==> config.mk <==
export PLATFORM = ihp-sg13g2
export DESIGN_NAME = m_wb_initiator
export DESIGN_NICKNAME = d
export VERILOG_FILES = /design/src/rtl/m_wb_initiator_pkg.sv /design/src/rtl/m_wb_initiator_watchdog.sv /design/src/rtl/m_wb_initiator.sv
export SDC_FILE = /design/constraint.sdc
export NUM_CORES = 1
export LEC_CHECK = 0
export BUFFER_PORTS_ARGS = -buffer_cell sg13g2_buf_2
export CAP_MARGIN = 25
export CORE_MARGIN = 22
export CORE_UTILIZATION = 45
export DETAILED_ROUTE_END_ITERATION = 7
export GPL_ROUTABILITY_DRIVEN = 0
export GPL_TIMING_DRIVEN = 0
export PLACE_DENSITY_LB_ADDON = 0.05
export SYNTH_ARGS = -nofsm -noshare
export SYNTH_HDL_FRONTEND = slang
export SYNTH_SLANG_ARGS = --single-unit
==> constraint.sdc <==
create_clock -name CLK_I -period 1.2 [get_ports CLK_I]
set_clock_uncertainty 0.1 [all_clocks]
set_input_delay 0.12 -clock CLK_I [delete_from_list [all_inputs] [get_ports CLK_I]]
set_output_delay 0.12 -clock CLK_I [all_outputs]
set_load 0.02 [all_outputs]
==> src/rtl/m_wb_initiator_pkg.sv <==
// Shared definitions for the scripted Wishbone classic initiator: FSM state
// encodings, the addresses of the existing responders, and the register
// bundles carried by the initiator core.
package m_wb_initiator_pkg;

   // Initiator FSM states. The encodings are fixed because harness software
   // and waveform decoders rely on them.
   typedef enum logic [1:0] {
      ST_IDLE = 2'b00,
      ST_BUS  = 2'b01,
      ST_RESP = 2'b10
   } state_t;

   // Base addresses of the responders currently on the harness bus.
   localparam logic [31:0] SIMPLE_REG_BASE = 32'h6000_0004;
   localparam logic [31:0] DYN_REG_BASE    = 32'h6000_0010;

   // Registered Wishbone request. CYC_O and STB_O are both driven from cyc.
   typedef struct packed {
      logic        cyc;
      logic        we;
      logic [31:0] adr;
      logic [31:0] dat;
      logic [3:0]  sel;
   } wb_req_t;

   // Registered response fields. The wait count lives outside the struct
   // because its width is a module parameter.
   typedef struct packed {
      logic        valid;
      logic        err;
      logic [31:0] dat;
   } rsp_t;

   // Read data returned to the command side: writes always report zero so
   // the caller never sees stale bus data.
   function automatic logic [31:0] read_data(input logic we, input logic [31:0] bus_dat);
      return we ? 32'h0000_0000 : bus_dat;
   endfunction

   // True for addresses that currently have a responder behind them. Useful
   // for harness code that wants to skip the watchdog path deliberately.
   function automatic logic is_known_responder(input logic [31:0] adr);
      return (adr == SIMPLE_REG_BASE) || (adr == DYN_REG_BASE);
   endfunction

endpackage

==> src/rtl/m_wb_initiator_watchdog.sv <==
// Wait/timeout counter for a Wishbone cycle. Counts strobe cycles without an
// acknowledge and flags when the configured limit is reached. The counter
// saturates at the limit so it can never wrap back to a small value.
module m_wb_initiator_watchdog #(
   parameter int TOW     = 8,
   parameter int TIMEOUT = 255
) (
   input  logic           CLK_I,
   input  logic           RST_I,
   input  logic           clr,
   input  logic           en,
   output logic [TOW-1:0] count,
   output logic           hit
);

   localparam logic [TOW-1:0] LIMIT = TOW'(TIMEOUT);

   assign hit = (count == LIMIT);

   // Counter: cleared on reset or at the start of a cycle, advanced once per
   // unacknowledged strobe cycle, held once the limit is reached.
   // NOTE: sequential state uses non-blocking assignments so every register
   // samples its inputs from before the edge; reset is synchronous here.
   always_ff @(posedge CLK_I) begin
      if (RST_I || clr) begin
         count <= '0;
      end else if (en && !hit) begin
         count <= count + 1'b1;
      end
   end

endmodule

==> src/rtl/m_wb_initiator.sv <==
// Scripted Wishbone classic initiator. Accepts one command at a time over a
// valid/ready handshake, runs exactly one single-beat Wishbone cycle for it,
// and returns read data, a timeout flag and the number of wait cycles.
// Every output except cmd_ready is registered.
module m_wb_initiator
   import m_wb_initiator_pkg::*;
#(
   parameter int TOW     = 8,
   parameter int TIMEOUT = 255
) (
   input  logic           CLK_I,
   input  logic           RST_I,
   // command side
   input  logic           cmd_valid,
   output logic           cmd_ready,
   input  logic           cmd_we,
   input  logic [31:0]    cmd_adr,
   input  logic [31:0]    cmd_dat,
   input  logic [3:0]     cmd_sel,
   // response side
   output logic           rsp_valid,
   input  logic           rsp_ready,
   output logic [31:0]    rsp_dat,
   output logic           rsp_err,
   output logic [TOW-1:0] rsp_wait,
   // Wishbone classic initiator port
   output logic           CYC_O,
   output logic           STB_O,
   output logic           WE_O,
   output logic [31:0]    ADR_O,
   output logic [31:0]    DAT_O,
   output logic [3:0]     SEL_O,
   input  logic           ACK_I,
   input  logic [31:0]    DAT_I
);

   state_t         state_q;
   state_t         state_d;
   wb_req_t        req_q;
   wb_req_t        req_d;
   rsp_t           rsp_q;
   rsp_t           rsp_d;
   logic [TOW-1:0] wait_q;
   logic [TOW-1:0] wait_d;

   logic [TOW-1:0] wd_count;
   logic           wd_hit;
   logic           wd_clr;
   logic           wd_en;

   // Ready depends on state and reset only, never on cmd_valid, so a caller
   // may wait for ready before presenting a command.
   assign cmd_ready = (state_q == ST_IDLE) && !RST_I;

   m_wb_initiator_watchdog #(
      .TOW     (TOW),
      .TIMEOUT (TIMEOUT)
   ) u_watchdog (
      .CLK_I (CLK_I),
      .RST_I (RST_I),
      .clr   (wd_clr),
      .en    (wd_en),
      .count (wd_count),
      .hit   (wd_hit)
   );

   // State register.
   always_ff @(posedge CLK_I) begin
      if (RST_I) begin
         state_q <= ST_IDLE;
      end else begin
         state_q <= state_d;
      end
   end

   // Next-state logic: IDLE -> BUS on accept, BUS -> RESP on ack or
   // timeout, RESP -> IDLE once the response is consumed.
   // NOTE: every variable written in a combinational block gets a default at
   // the top so no path leaves it unassigned and infers a latch.
   always_comb begin
      state_d = state_q;
      unique case (state_q)
         ST_IDLE: if (cmd_valid)             state_d = ST_BUS;
         ST_BUS:  if (ACK_I || wd_hit)       state_d = ST_RESP;
         ST_RESP: if (rsp_ready)             state_d = ST_IDLE;
         default:                            state_d = ST_IDLE;
      endcase
   end

   // Output logic: computes the next value of every registered output.
   // Address, data and selects are left untouched after a cycle ends, so
   // responders must qualify with STB_O. ACK_I outside BUS is ignored.
   always_comb begin
      req_d  = req_q;
      rsp_d  = rsp_q;
      wait_d = wait_q;
      wd_clr = 1'b0;
      wd_en  = 1'b0;
      unique case (state_q)
         ST_IDLE: begin
            if (cmd_valid) begin
               req_d  = '{cyc: 1'b1, we: cmd_we, adr: cmd_adr, dat: cmd_dat, sel: cmd_sel};
               wd_clr = 1'b1;
            end
         end
         ST_BUS: begin
            if (ACK_I) begin
               // Acknowledge wins over a timeout on the same edge.
               req_d.cyc = 1'b0;
               req_d.we  = 1'b0;
               rsp_d     = '{valid: 1'b1, err: 1'b0, dat: read_data(req_q.we, DAT_I)};
               wait_d    = wd_count;
            end else if (wd_hit) begin
               req_d.cyc = 1'b0;
               req_d.we  = 1'b0;
               rsp_d     = '{valid: 1'b1, err: 1'b1, dat: 32'h0000_0000};
               wait_d    = wd_count;
            end else begin
               wd_en = 1'b1;
            end
         end
         ST_RESP: begin
            if (rsp_ready) begin
               rsp_d.valid = 1'b0;
            end
         end
         default: ;
      endcase
   end

   // Output registers. Reset drops the bus cycle immediately and discards
   // any response that was still being collected.
   always_ff @(posedge CLK_I) begin
      if (RST_I) begin
         req_q  <= '0;
         rsp_q  <= '0;
         wait_q <= '0;
      end else begin
         req_q  <= req_d;
         rsp_q  <= rsp_d;
         wait_q <= wait_d;
      end
   end

   assign CYC_O     = req_q.cyc;
   assign STB_O     = req_q.cyc;
   assign WE_O      = req_q.we;
   assign ADR_O     = req_q.adr;
   assign DAT_O     = req_q.dat;
   assign SEL_O     = req_q.sel;
   assign rsp_valid = rsp_q.valid;
   assign rsp_err   = rsp_q.err;
   assign rsp_dat   = rsp_q.dat;
   assign rsp_wait  = wait_q;

endmodule

==> out/metrics.cfg, run 1 <==
[status]
status=finished with violations
violations=fanout limit, setup timing

[yosys]
synth_area_per_cell_um2=17.2
netlist_top_cells_area=dfrbpq_1 (61%), nand2_1 (13%), a21oi_1 (11%)
synth_top_area_share_pct=61.2
ys_seq_elements=122
syn_area_um2=9760
yosysUniqueCellTypes=30
synth_ff_type=dfrbpq_1
syn_inst=569
yosysTopAreaCell=dfrbpq_1
yosysSeqAreaShare_pct=61.2
ys_warn_count=1

[setup_path]
r2r-start=state_q[0]$_SDFFE_PP0P_
worstSetupPathType=reg -> reg
cp.required_ns=1.33
cp-start-kind=flop
reg2reg_slack_ns=-0.004
r2r-end=rsp_dat[23]$_SDFFE_PP0P_
path_max_fanout=8
reg2reg_depth=9
cp.arrival_ns=1.33
worstSetupEndpointType=flop

[power_and_ir_drop]
leakagePower_nw=435
p_per_area_nw_per_um2=747
totalPowerFinal_w=0.0127
ir_worst_vdd_v=0.0127

[route]
first_iter_violations=336
drc=0
wire_per_inst_um=26.7
wl_mm=30.1
first_pass_iters=4
final_antenna_net_count=0
vias=5863
viasPerCell=5.19

[timing]
relSlewSlack_pct=90.2
fin_crit_sh_pct=100
fmax_mhz=830
maxSlewViolCount=0
tightest_slew_ns=0.245
worst_slack_ns=-0.00448
rsz0062_at_grt=yes
hold_viol=0
setup_tns_ns=-0.00707
drv_fanout=1
fin_crit_ns=1.20
setup_viol=2

[die]
chipHeight_um=191
die_x_um=191
coreArea_um2=21100
io_pins=220
taps=0
initial_core_util_pct=46.3
rows=38
die_area_um2=36600

[cts]
numClockSinks=122
cts_made_buffers=49
path_clk_slew_ns=0.02
insertion_delay_ns=0.37
cts_tree=done
cts_max_level=5
clock-root-buffer=buf_8
clock_path_buffers=3

[finish]
drive_above_1_share_pct=31.3
area_delta_synth_final_pct=73.9
diodes=0
design_area_um2=17000
finish.utilization_pct=80.5
layout.nets=1231

[hold_path]
hold_path_class=in -> reg
hp-start=RST_I
hold_depth=3
min_to=DAT_O[25]$_SDFFE_PP0P_

[global_routing]
grt_max_degree=17
grt_use_total_pct=10.8
grt_pass1_wl_mm=44.4
overflow=0
antenna_found_initial=0
grt_pass1_vias=6079

[placed_design]
hpwl_mm=21.0
io_buffers=217
placed_area_um2=12900

[flow_run]
max-cap-violations=0

registers in the layout (all words and copies together), names as in the netlist:
register / cells
ADR_O: 32
rsp_dat: 32
WE_O: 1
u_watchdog.count: 8
rsp_err: 1
CYC_O: 1
state_q: 2
rsp_valid: 1
rsp_wait: 8
DAT_O: 32
SEL_O: 4
per-stage QoR:
stage / hold WS, ns / std cells / worst slack, ns
finish: 0.0377 / 1129 / -0.00448
global route: 0.0264 / 1129 / -0.0779
CTS: 0.0123 / 1122 / -0.0115
detailed placement: 0.180 / 945 / -0.383
global placement: 0.182 / 907 / -0.0143
floorplan: 0.126 / 690 / 0.0695
placed cells by master (no fill, tap or decap), types with 8 or more instances in the layout:
| cell type | instances |
|---|---|
| buf_2 | 237 |
| buf_16 | 20 |
| dfrbpq_2 | 9 |
| buf_8 | 60 |
| nand2_1 | 166 |
| a21oi_1 | 108 |
| dfrbpq_1 | 113 |
| inv_1 | 17 |
| a21oi_2 | 8 |
| o21ai_1 | 40 |
| tiehi | 122 |
| nor3_1 | 8 |
| nand3_1 | 9 |
| dlygate4sd3_1 | 104 |
| buf_1 | 58 |
cells in the mapped netlist (all sizes together) (4+ instances only):
cell,number
nand3,9
nor2,8
a21oi,116
a221oi,4
buf,52
inv,11
nor2b,4
o21ai,40
nor3,9
nand2,172
dfrbpq,122
report_power, final:
group	internal, W	switching, W	total (W)
combinational	0.000660	0.000624	0.00128
sequential	0.00576	0.0000687	0.00583
clock	0.00396	0.00160	0.00556
how the worst max path moves through the flow:
stage                                             to                              from  depth (start not counted)  slack [ns]
detailed placement          rsp_dat[19]$_SDFFE_PP0P_  u_watchdog.count[6]$_SDFFE_PP0P_                          9       -0.38
global route                rsp_dat[23]$_SDFFE_PP0P_  u_watchdog.count[7]$_SDFFE_PP0P_                          7       -0.08
floorplan           u_watchdog.count[4]$_SDFFE_PP0P_           state_q[1]$_SDFFE_PP0P_                          6        0.07
finish                      rsp_dat[23]$_SDFFE_PP0P_           state_q[0]$_SDFFE_PP0P_                          9      -0.004
global placement    u_watchdog.count[4]$_SDFFE_PP0P_           state_q[1]$_SDFFE_PP0P_                          6       -0.01
CTS                 u_watchdog.count[4]$_SDFFE_PP0P_           state_q[1]$_SDFFE_PP0P_                          7       -0.01
worst max-delay path, stage by stage (launching register included):
cell and delay, ns:
dfrbpq_1 0.18, buf_8 0.08, nand2b_1 0.08, buf_8 0.10, buf_8 0.08, buf_16 0.07
buf_8 0.08, buf_16 0.07, o21ai_1 0.12, a21oi_1 0.10
repair_timing:
item                                    4_1_cts  5_1_grt
gates resized for setup                      83       44
hold buffers                                104        0
endpoints found under the setup margin      110      109
endpoints found under the hold margin       107        0
setup buffers                                22       11
pin swaps                                    10       23
area by class of cell:
| cell class | instances | area [um^2] |
|---|---|---|
| plain buffers | 45 | 568 |
| clock buffers | 49 | 1500 |
| tie cells | 122 | 885 |
| inverters | 11 | 59.9 |
| clock inverters | 6 | 32.7 |
| flip-flops and latches | 122 | 5990 |
| repair buffers | 391 | 4610 |
| multi-input cells | 383 | 3330 |
| fillers | 772 | 4120 |
cells by family (layout without fill, tap and decap cells):
family,Yosys count,in the layout,share of synthesized area (%)
AND/OR/NAND/NOR,220,220,17.7
AO/OA/AOI/OAI,162,162,15.3
flip-flops,122,122,61.2
buffers and inverters,63,502,5.45
other,1,122,0.0743
multiplexers,1,1,0.186
per-layer routing:
metal	vias up	wire (um)	share of wire [%]	track usage, %
Metal1	3000	-	-	-
Metal4	3	973	3.2	0.651
Metal5	-	10	0.033	0
Metal3	156	12400	41	16.1
Metal2	2704	16700	55	28.1
No activity file was read; power rests on OpenSTA's default activity.
==> run 2, diff against run 1 <==
--- a/config.mk
+++ b/config.mk
@@ -7,12 +7,15 @@
 export LEC_CHECK = 0
 export BUFFER_PORTS_ARGS = -buffer_cell sg13g2_buf_2
 export CAP_MARGIN = 25
+export CORE_ASPECT_RATIO = 0.9
 export CORE_MARGIN = 22
 export CORE_UTILIZATION = 45
 export DETAILED_ROUTE_END_ITERATION = 7
 export GPL_ROUTABILITY_DRIVEN = 0
 export GPL_TIMING_DRIVEN = 0
+export MAX_ROUTING_LAYER = Metal4
 export PLACE_DENSITY_LB_ADDON = 0.05
+export REMOVE_ABC_BUFFERS = 1
 export SYNTH_ARGS = -nofsm -noshare
 export SYNTH_HDL_FRONTEND = slang
 export SYNTH_SLANG_ARGS = --single-unit
==> out/metrics.cfg, run 2 (synthesis gave the netlist of run 1 again) <==
[status]
status=finished with violations
violations=fanout limit

[die]
chipHeight_um=184
coreArea_um2=21100
rows=36
taps=0
initial_core_util_pct=46.3
io_pins=220
die_x_um=199
die_area_um2=36600

[timing]
setup_tns_ns=0
relSlewSlack_pct=90.6
fin_crit_sh_pct=99.5
hold_viol=0
timing.hold.ws_ns=0.142
drv_fanout=1
maxSlewViolCount=0
rsz0062_at_grt=yes
fmax_mhz=838
setup_viol=0
fin_crit_ns=1.19
tightest_slew_ns=0.235

[finish]
layout.nets=1209
final_cell_mix=buf_2 (241), nand2_1 (171), tiehi (122), a21oi_1 (115), dfrbpq_1 (113)
nFillCells=855
area_delta_synth_final_pct=67.8
diodes=0
layout_commonest_cell=buf_2
regArea_um2=5990
multi_input_area_um2=3290
drive_above_1_share_pct=29.9

[route]
viasPerCell=5.13
wire_per_inst_um=27.1
first_pass_iters=4
first_iter_violations=323
vias=5678
wl_mm=30.0
final_antenna_net_count=0
drc=0

[setup_path]
path_max_fanout=5
critPathMaxStageDelay_ns=0.19
cp-start-kind=flop
worstSetupPathType=reg -> reg
worstSetupEndpointType=flop
slowest_stage=dfrbpq_2
cp.required_ns=1.34
crit_chain=nand2b_1 > buf_8 > buf_16 > nor4_2 > buf_2 > buf_1 > a21oi_1 > nor3_2
cp.arrival_ns=1.33

[global_routing]
grt_pass1_wl_mm=44.2
grt_use_total_pct=15.0
grt_pass1_vias=5955
antenna_found_initial=0
overflow=0
grt_max_degree=17

[cts]
cts_max_level=5
cts_made_buffers=49
path_clk_slew_ns=0.02
clock-root-buffer=buf_8
clock_path_buffers=3
insertion_delay_ns=0.37
numClockSinks=122
cts_tree=done

[hold_path]
hold_path_class=in -> reg

[placed_design]
hpwl_mm=20.7
io_buffers=219

[power_and_ir_drop]
p_per_area_nw_per_um2=766
ir_worst_vdd_v=0.0120
leakagePower_nw=450
totalPowerFinal_w=0.0125

[flow_run]
max-cap-violations=0

==> run 2: changes by cell type in the layout (fill, tap and decap cells not counted), moves of 2 or more <==
cell     change
buf_2        +4
a21oi_1      +7
nand2_1      +5
buf_16       -3
nor3_2       +2
buf_8       -21
nor3_1       -2
a21oi_2      -7
buf_4        +6
buf_1        -9
nand2_2      -5
==> run 2: worst paths after layout <==
| kind | startpoint | endpoint | slack [ns] | cells after the start |
|---|---|---|---|---|
| worst max-delay path | state_q[1]$_SDFFE_PP0P_ | u_watchdog.count[6]$_SDFFE_PP0P_ | 0.006 | 8 |
| worst max register to register | state_q[1]$_SDFFE_PP0P_ | u_watchdog.count[6]$_SDFFE_PP0P_ | 0.006 | 8 |
| worst min-delay path | RST_I | ADR_O[3]$_SDFFE_PP0P_ | 0.14 | 4 |
| worst min register to register | rsp_err$_SDFFE_PP0P_ | rsp_err$_SDFFE_PP0P_ | 0.18 | 2 |
==> run 2: report_power, final <==
| group | internal [W] | switching (W) |
|---|---|---|
| Clock | 0.00396 | 0.00159 |
| Combinational | 0.000561 | 0.000607 |
| Sequential | 0.00576 | 0.0000673 |
| Total | 0.0103 | 0.00227 |
==> run 2: what timing repair did <==
action	4_1_cts	5_1_grt
setup buffers	12	18
pin swaps	2	16
hold buffers	104	1
gates cloned	0	0
endpoints found under the hold margin	104	1
resized for setup	46	39
setup endpoints to repair	108	95
==> run 2: final cells by class <==
type	count	share of cell area, %
Sequential cell	122	36.6
Timing Repair Buffer	414	28.2
Multi-Input combinational cell	383	20.1
Clock buffer	49	9.18
Tie cell	122	5.41
Inverter	11	0.366
Clock inverter	6	0.199
==> run 2: routing by layer <==
layer / GRT usage [%] / wire length [um] / vias to the layer above / share of wire (%)
Metal3: 15.4 / 11900 / 120 / 40
Metal5: - / 0 / - / 0
Metal2: 29.4 / 17300 / 2602 / 58
Metal1: - / - / 2956 / -
Metal4: 0.195 / 779 / 0 / 2.6
==> run 2: through the flow <==
step / setup slack [ns] / cell area [um^2] / util (%) / instances
6_report: 0.00613 / 16400 / 77.6 / 1107
5_1_grt: -0.0626 / 16400 / 77.6 / 1107
4_1_cts: -0.0485 / 16100 / 76.4 / 1090
3_5_place_dp: -0.470 / 12600 / 59.8 / 920
3_3_place_gp: -1.58 / 12200 / 57.6 / 857
2_1_floorplan: -0.731 / 10200 / - / 638
==> run 2: critical path: cells and delay by family (launching register included) <==
kind	cells	cell delay, ns
buffers and inverters	4	0.38
and+or+nand+nor	3	0.32
DFF	1	0.19
AOI/OAI and AO/OA	1	0.08
==> run 3, diff against run 2 <==
--- a/config.mk
+++ b/config.mk
@@ -15,6 +15,7 @@
 export GPL_TIMING_DRIVEN = 0
 export MAX_ROUTING_LAYER = Metal4
 export PLACE_DENSITY_LB_ADDON = 0.05
+export RECOVER_POWER = 100
 export REMOVE_ABC_BUFFERS = 1
 export SYNTH_ARGS = -nofsm -noshare
 export SYNTH_HDL_FRONTEND = slang
==> constraint.sdc (replaced) <==
create_clock -name CLK_I -period 1.2 [get_ports CLK_I]
set_clock_uncertainty 0.1 [all_clocks]
set_input_delay 0.18 -clock CLK_I [delete_from_list [all_inputs] [get_ports CLK_I]]
set_output_delay 0.18 -clock CLK_I [all_outputs]
set_load 0.02 [all_outputs]
==> out/metrics.cfg, run 3 (synthesis gave the netlist of run 1 again) <==
[power_and_ir_drop]
clockPowerShare_pct=44.4
totalPowerFinal_w=0.0125
swShare_pct=18.1
ir_worst_vdd_v=0.0121
leakagePower_nw=446
p_seq_share_pct=46.6
power.switching_w=0.00226
p_per_area_nw_per_um2=776
comb_power_share_pct=9.0
power.internal_w=0.0102

[die]
coreArea_um2=21100
initial_core_util_pct=46.3
io_pins=220
chipHeight_um=184
rows=36
die_area_um2=36600
die_x_um=199
taps=0

[cts]
cts_max_level=5
path_clk_slew_ns=0.02
cts_tree=done
clock_path_buffers=3
numClockSinks=122
insertion_delay_ns=0.37
cts_made_buffers=49
clock-root-buffer=buf_8

[timing]
worst_slack_ns=-0.0182
drv_fanout=1
maxSlewViolCount=0
setup_viol=1
tightest_slew_ns=0.236
rsz0062_at_grt=yes
fin_crit_ns=1.22
relSlewSlack_pct=90.6
hold_viol=0
fin_crit_sh_pct=102
setup_tns_ns=-0.0182
fmax_mhz=821

[route]
final_antenna_net_count=0
wl_metal4_um=735
viasPerCell=5.15
first_pass_iters=4
wl_mm=30.0
drc=0
wl_metal3_mm=11.8
first_iter_violations=346
vias=5671
wl_metal2_mm=17.4
wire_per_inst_um=27.2

[global_routing]
overflow=0
grt_max_degree=17
grt_pass1_wl_mm=44.1
antenna_found_initial=0
grt_use_total_pct=15.0
grt_pass1_vias=5951

[setup_path]
cp.required_ns=1.35
worstSetupPathType=reg -> reg
cp-start-kind=flop
cp.arrival_ns=1.36
path_max_fanout=5
worstSetupEndpointType=flop

[hold_path]
hold_path_class=in -> reg

[flow_run]
max-cap-violations=0

[finish]
finish.utilization_pct=76.4
layout.nets=1204
diodes=0
final_cell_mix=nand2_1 (171), buf_1 (162), buf_2 (126), tiehi (122), a21oi_1 (114)
nFillCells=932
layout_commonest_cell=nand2_1
area_delta_synth_final_pct=65.1
layout.cells.non_filler=1102
drive_above_1_share_pct=19.7

[placed_design]
placed_cells=920
io_buffers=219
hpwl_mm=20.7

[status]
status=finished with violations
violations=fanout limit, setup timing

[run 3: power groups by stage]
stage	registers, W	clock network [W]	logic, W
2_1_floorplan	0.00596	0	0.000263
3_3_place_gp	0.00586	0	0.000777
3_5_place_dp	0.00587	0	0.000838
4_1_cts	0.00583	0.00556	0.00111
5_1_grt	0.00584	0.00580	0.00122
6_report	0.00583	0.00555	0.00112
[run 3: cell type report]
type	instances	area (um^2)	area share, %
Timing Repair Buffer	409	4350	27.0
Tie cell	122	885	5.49
Clock buffer	49	1500	9.33
Clock inverter	6	32.7	0.203
Sequential cell	122	5990	37.2
Multi-Input combinational cell	383	3290	20.4
Inverter	11	59.9	0.372
[run 3: final timing paths]
path / start / endpoint / slack (ns) / cells after the start
worst min-delay path: ACK_I / u_watchdog.count[3]$_SDFFE_PP0P_ / 0.03 / 4
worst max-delay path: state_q[1]$_SDFFE_PP0P_ / u_watchdog.count[6]$_SDFFE_PP0P_ / -0.02 / 8
worst min register to register: DAT_O[28]$_SDFFE_PP0P_ / DAT_O[28]$_SDFFE_PP0P_ / 0.19 / 2
worst max register to register: state_q[1]$_SDFFE_PP0P_ / u_watchdog.count[6]$_SDFFE_PP0P_ / -0.02 / 8
[run 3: per-stage QoR]
stage | area, um^2 | hold WS, ns | setup WS, ns
after CTS | 16100 | 0.0104 | -0.0485
after detailed placement | 12600 | 0.180 | -0.470
after global placement | 12200 | 0.179 | -1.58
after global routing | 16100 | 0.0339 | -0.0647
after floorplan | 10200 | 0.133 | -0.731
final | 16100 | 0.0339 | -0.0182
[run 3: timing repair]
item / 4_1_cts / 5_1_grt
setup buffers: 12 / 18
gates resized for setup: 46 / 39
endpoints found under the hold margin: 103 / 0
pin swaps: 2 / 14
hold buffers: 102 / 0
endpoints found under the setup margin: 109 / 95
[run 3: metal layers]
| layer | track usage, % | up-vias | part of all wire [%] |
|---|---|---|---|
| Metal2 | 29.3 | 2609 | 58 |
| Metal3 | 15.4 | 117 | 39 |
| Metal4 | 0.195 | 0 | 2.5 |
| Metal1 | - | 2945 | - |
| Metal5 | - | - | 0 |
[run 3: worst max-delay path, stage by stage, from the launching register on]
cell and delay [ns]:
dfrbpq_2 0.19, nand2b_1 0.11, buf_8 0.10, buf_16 0.07, nor4_2 0.11, buf_2 0.13
buf_2 0.09, and4_1 0.15, nor3_2 0.05
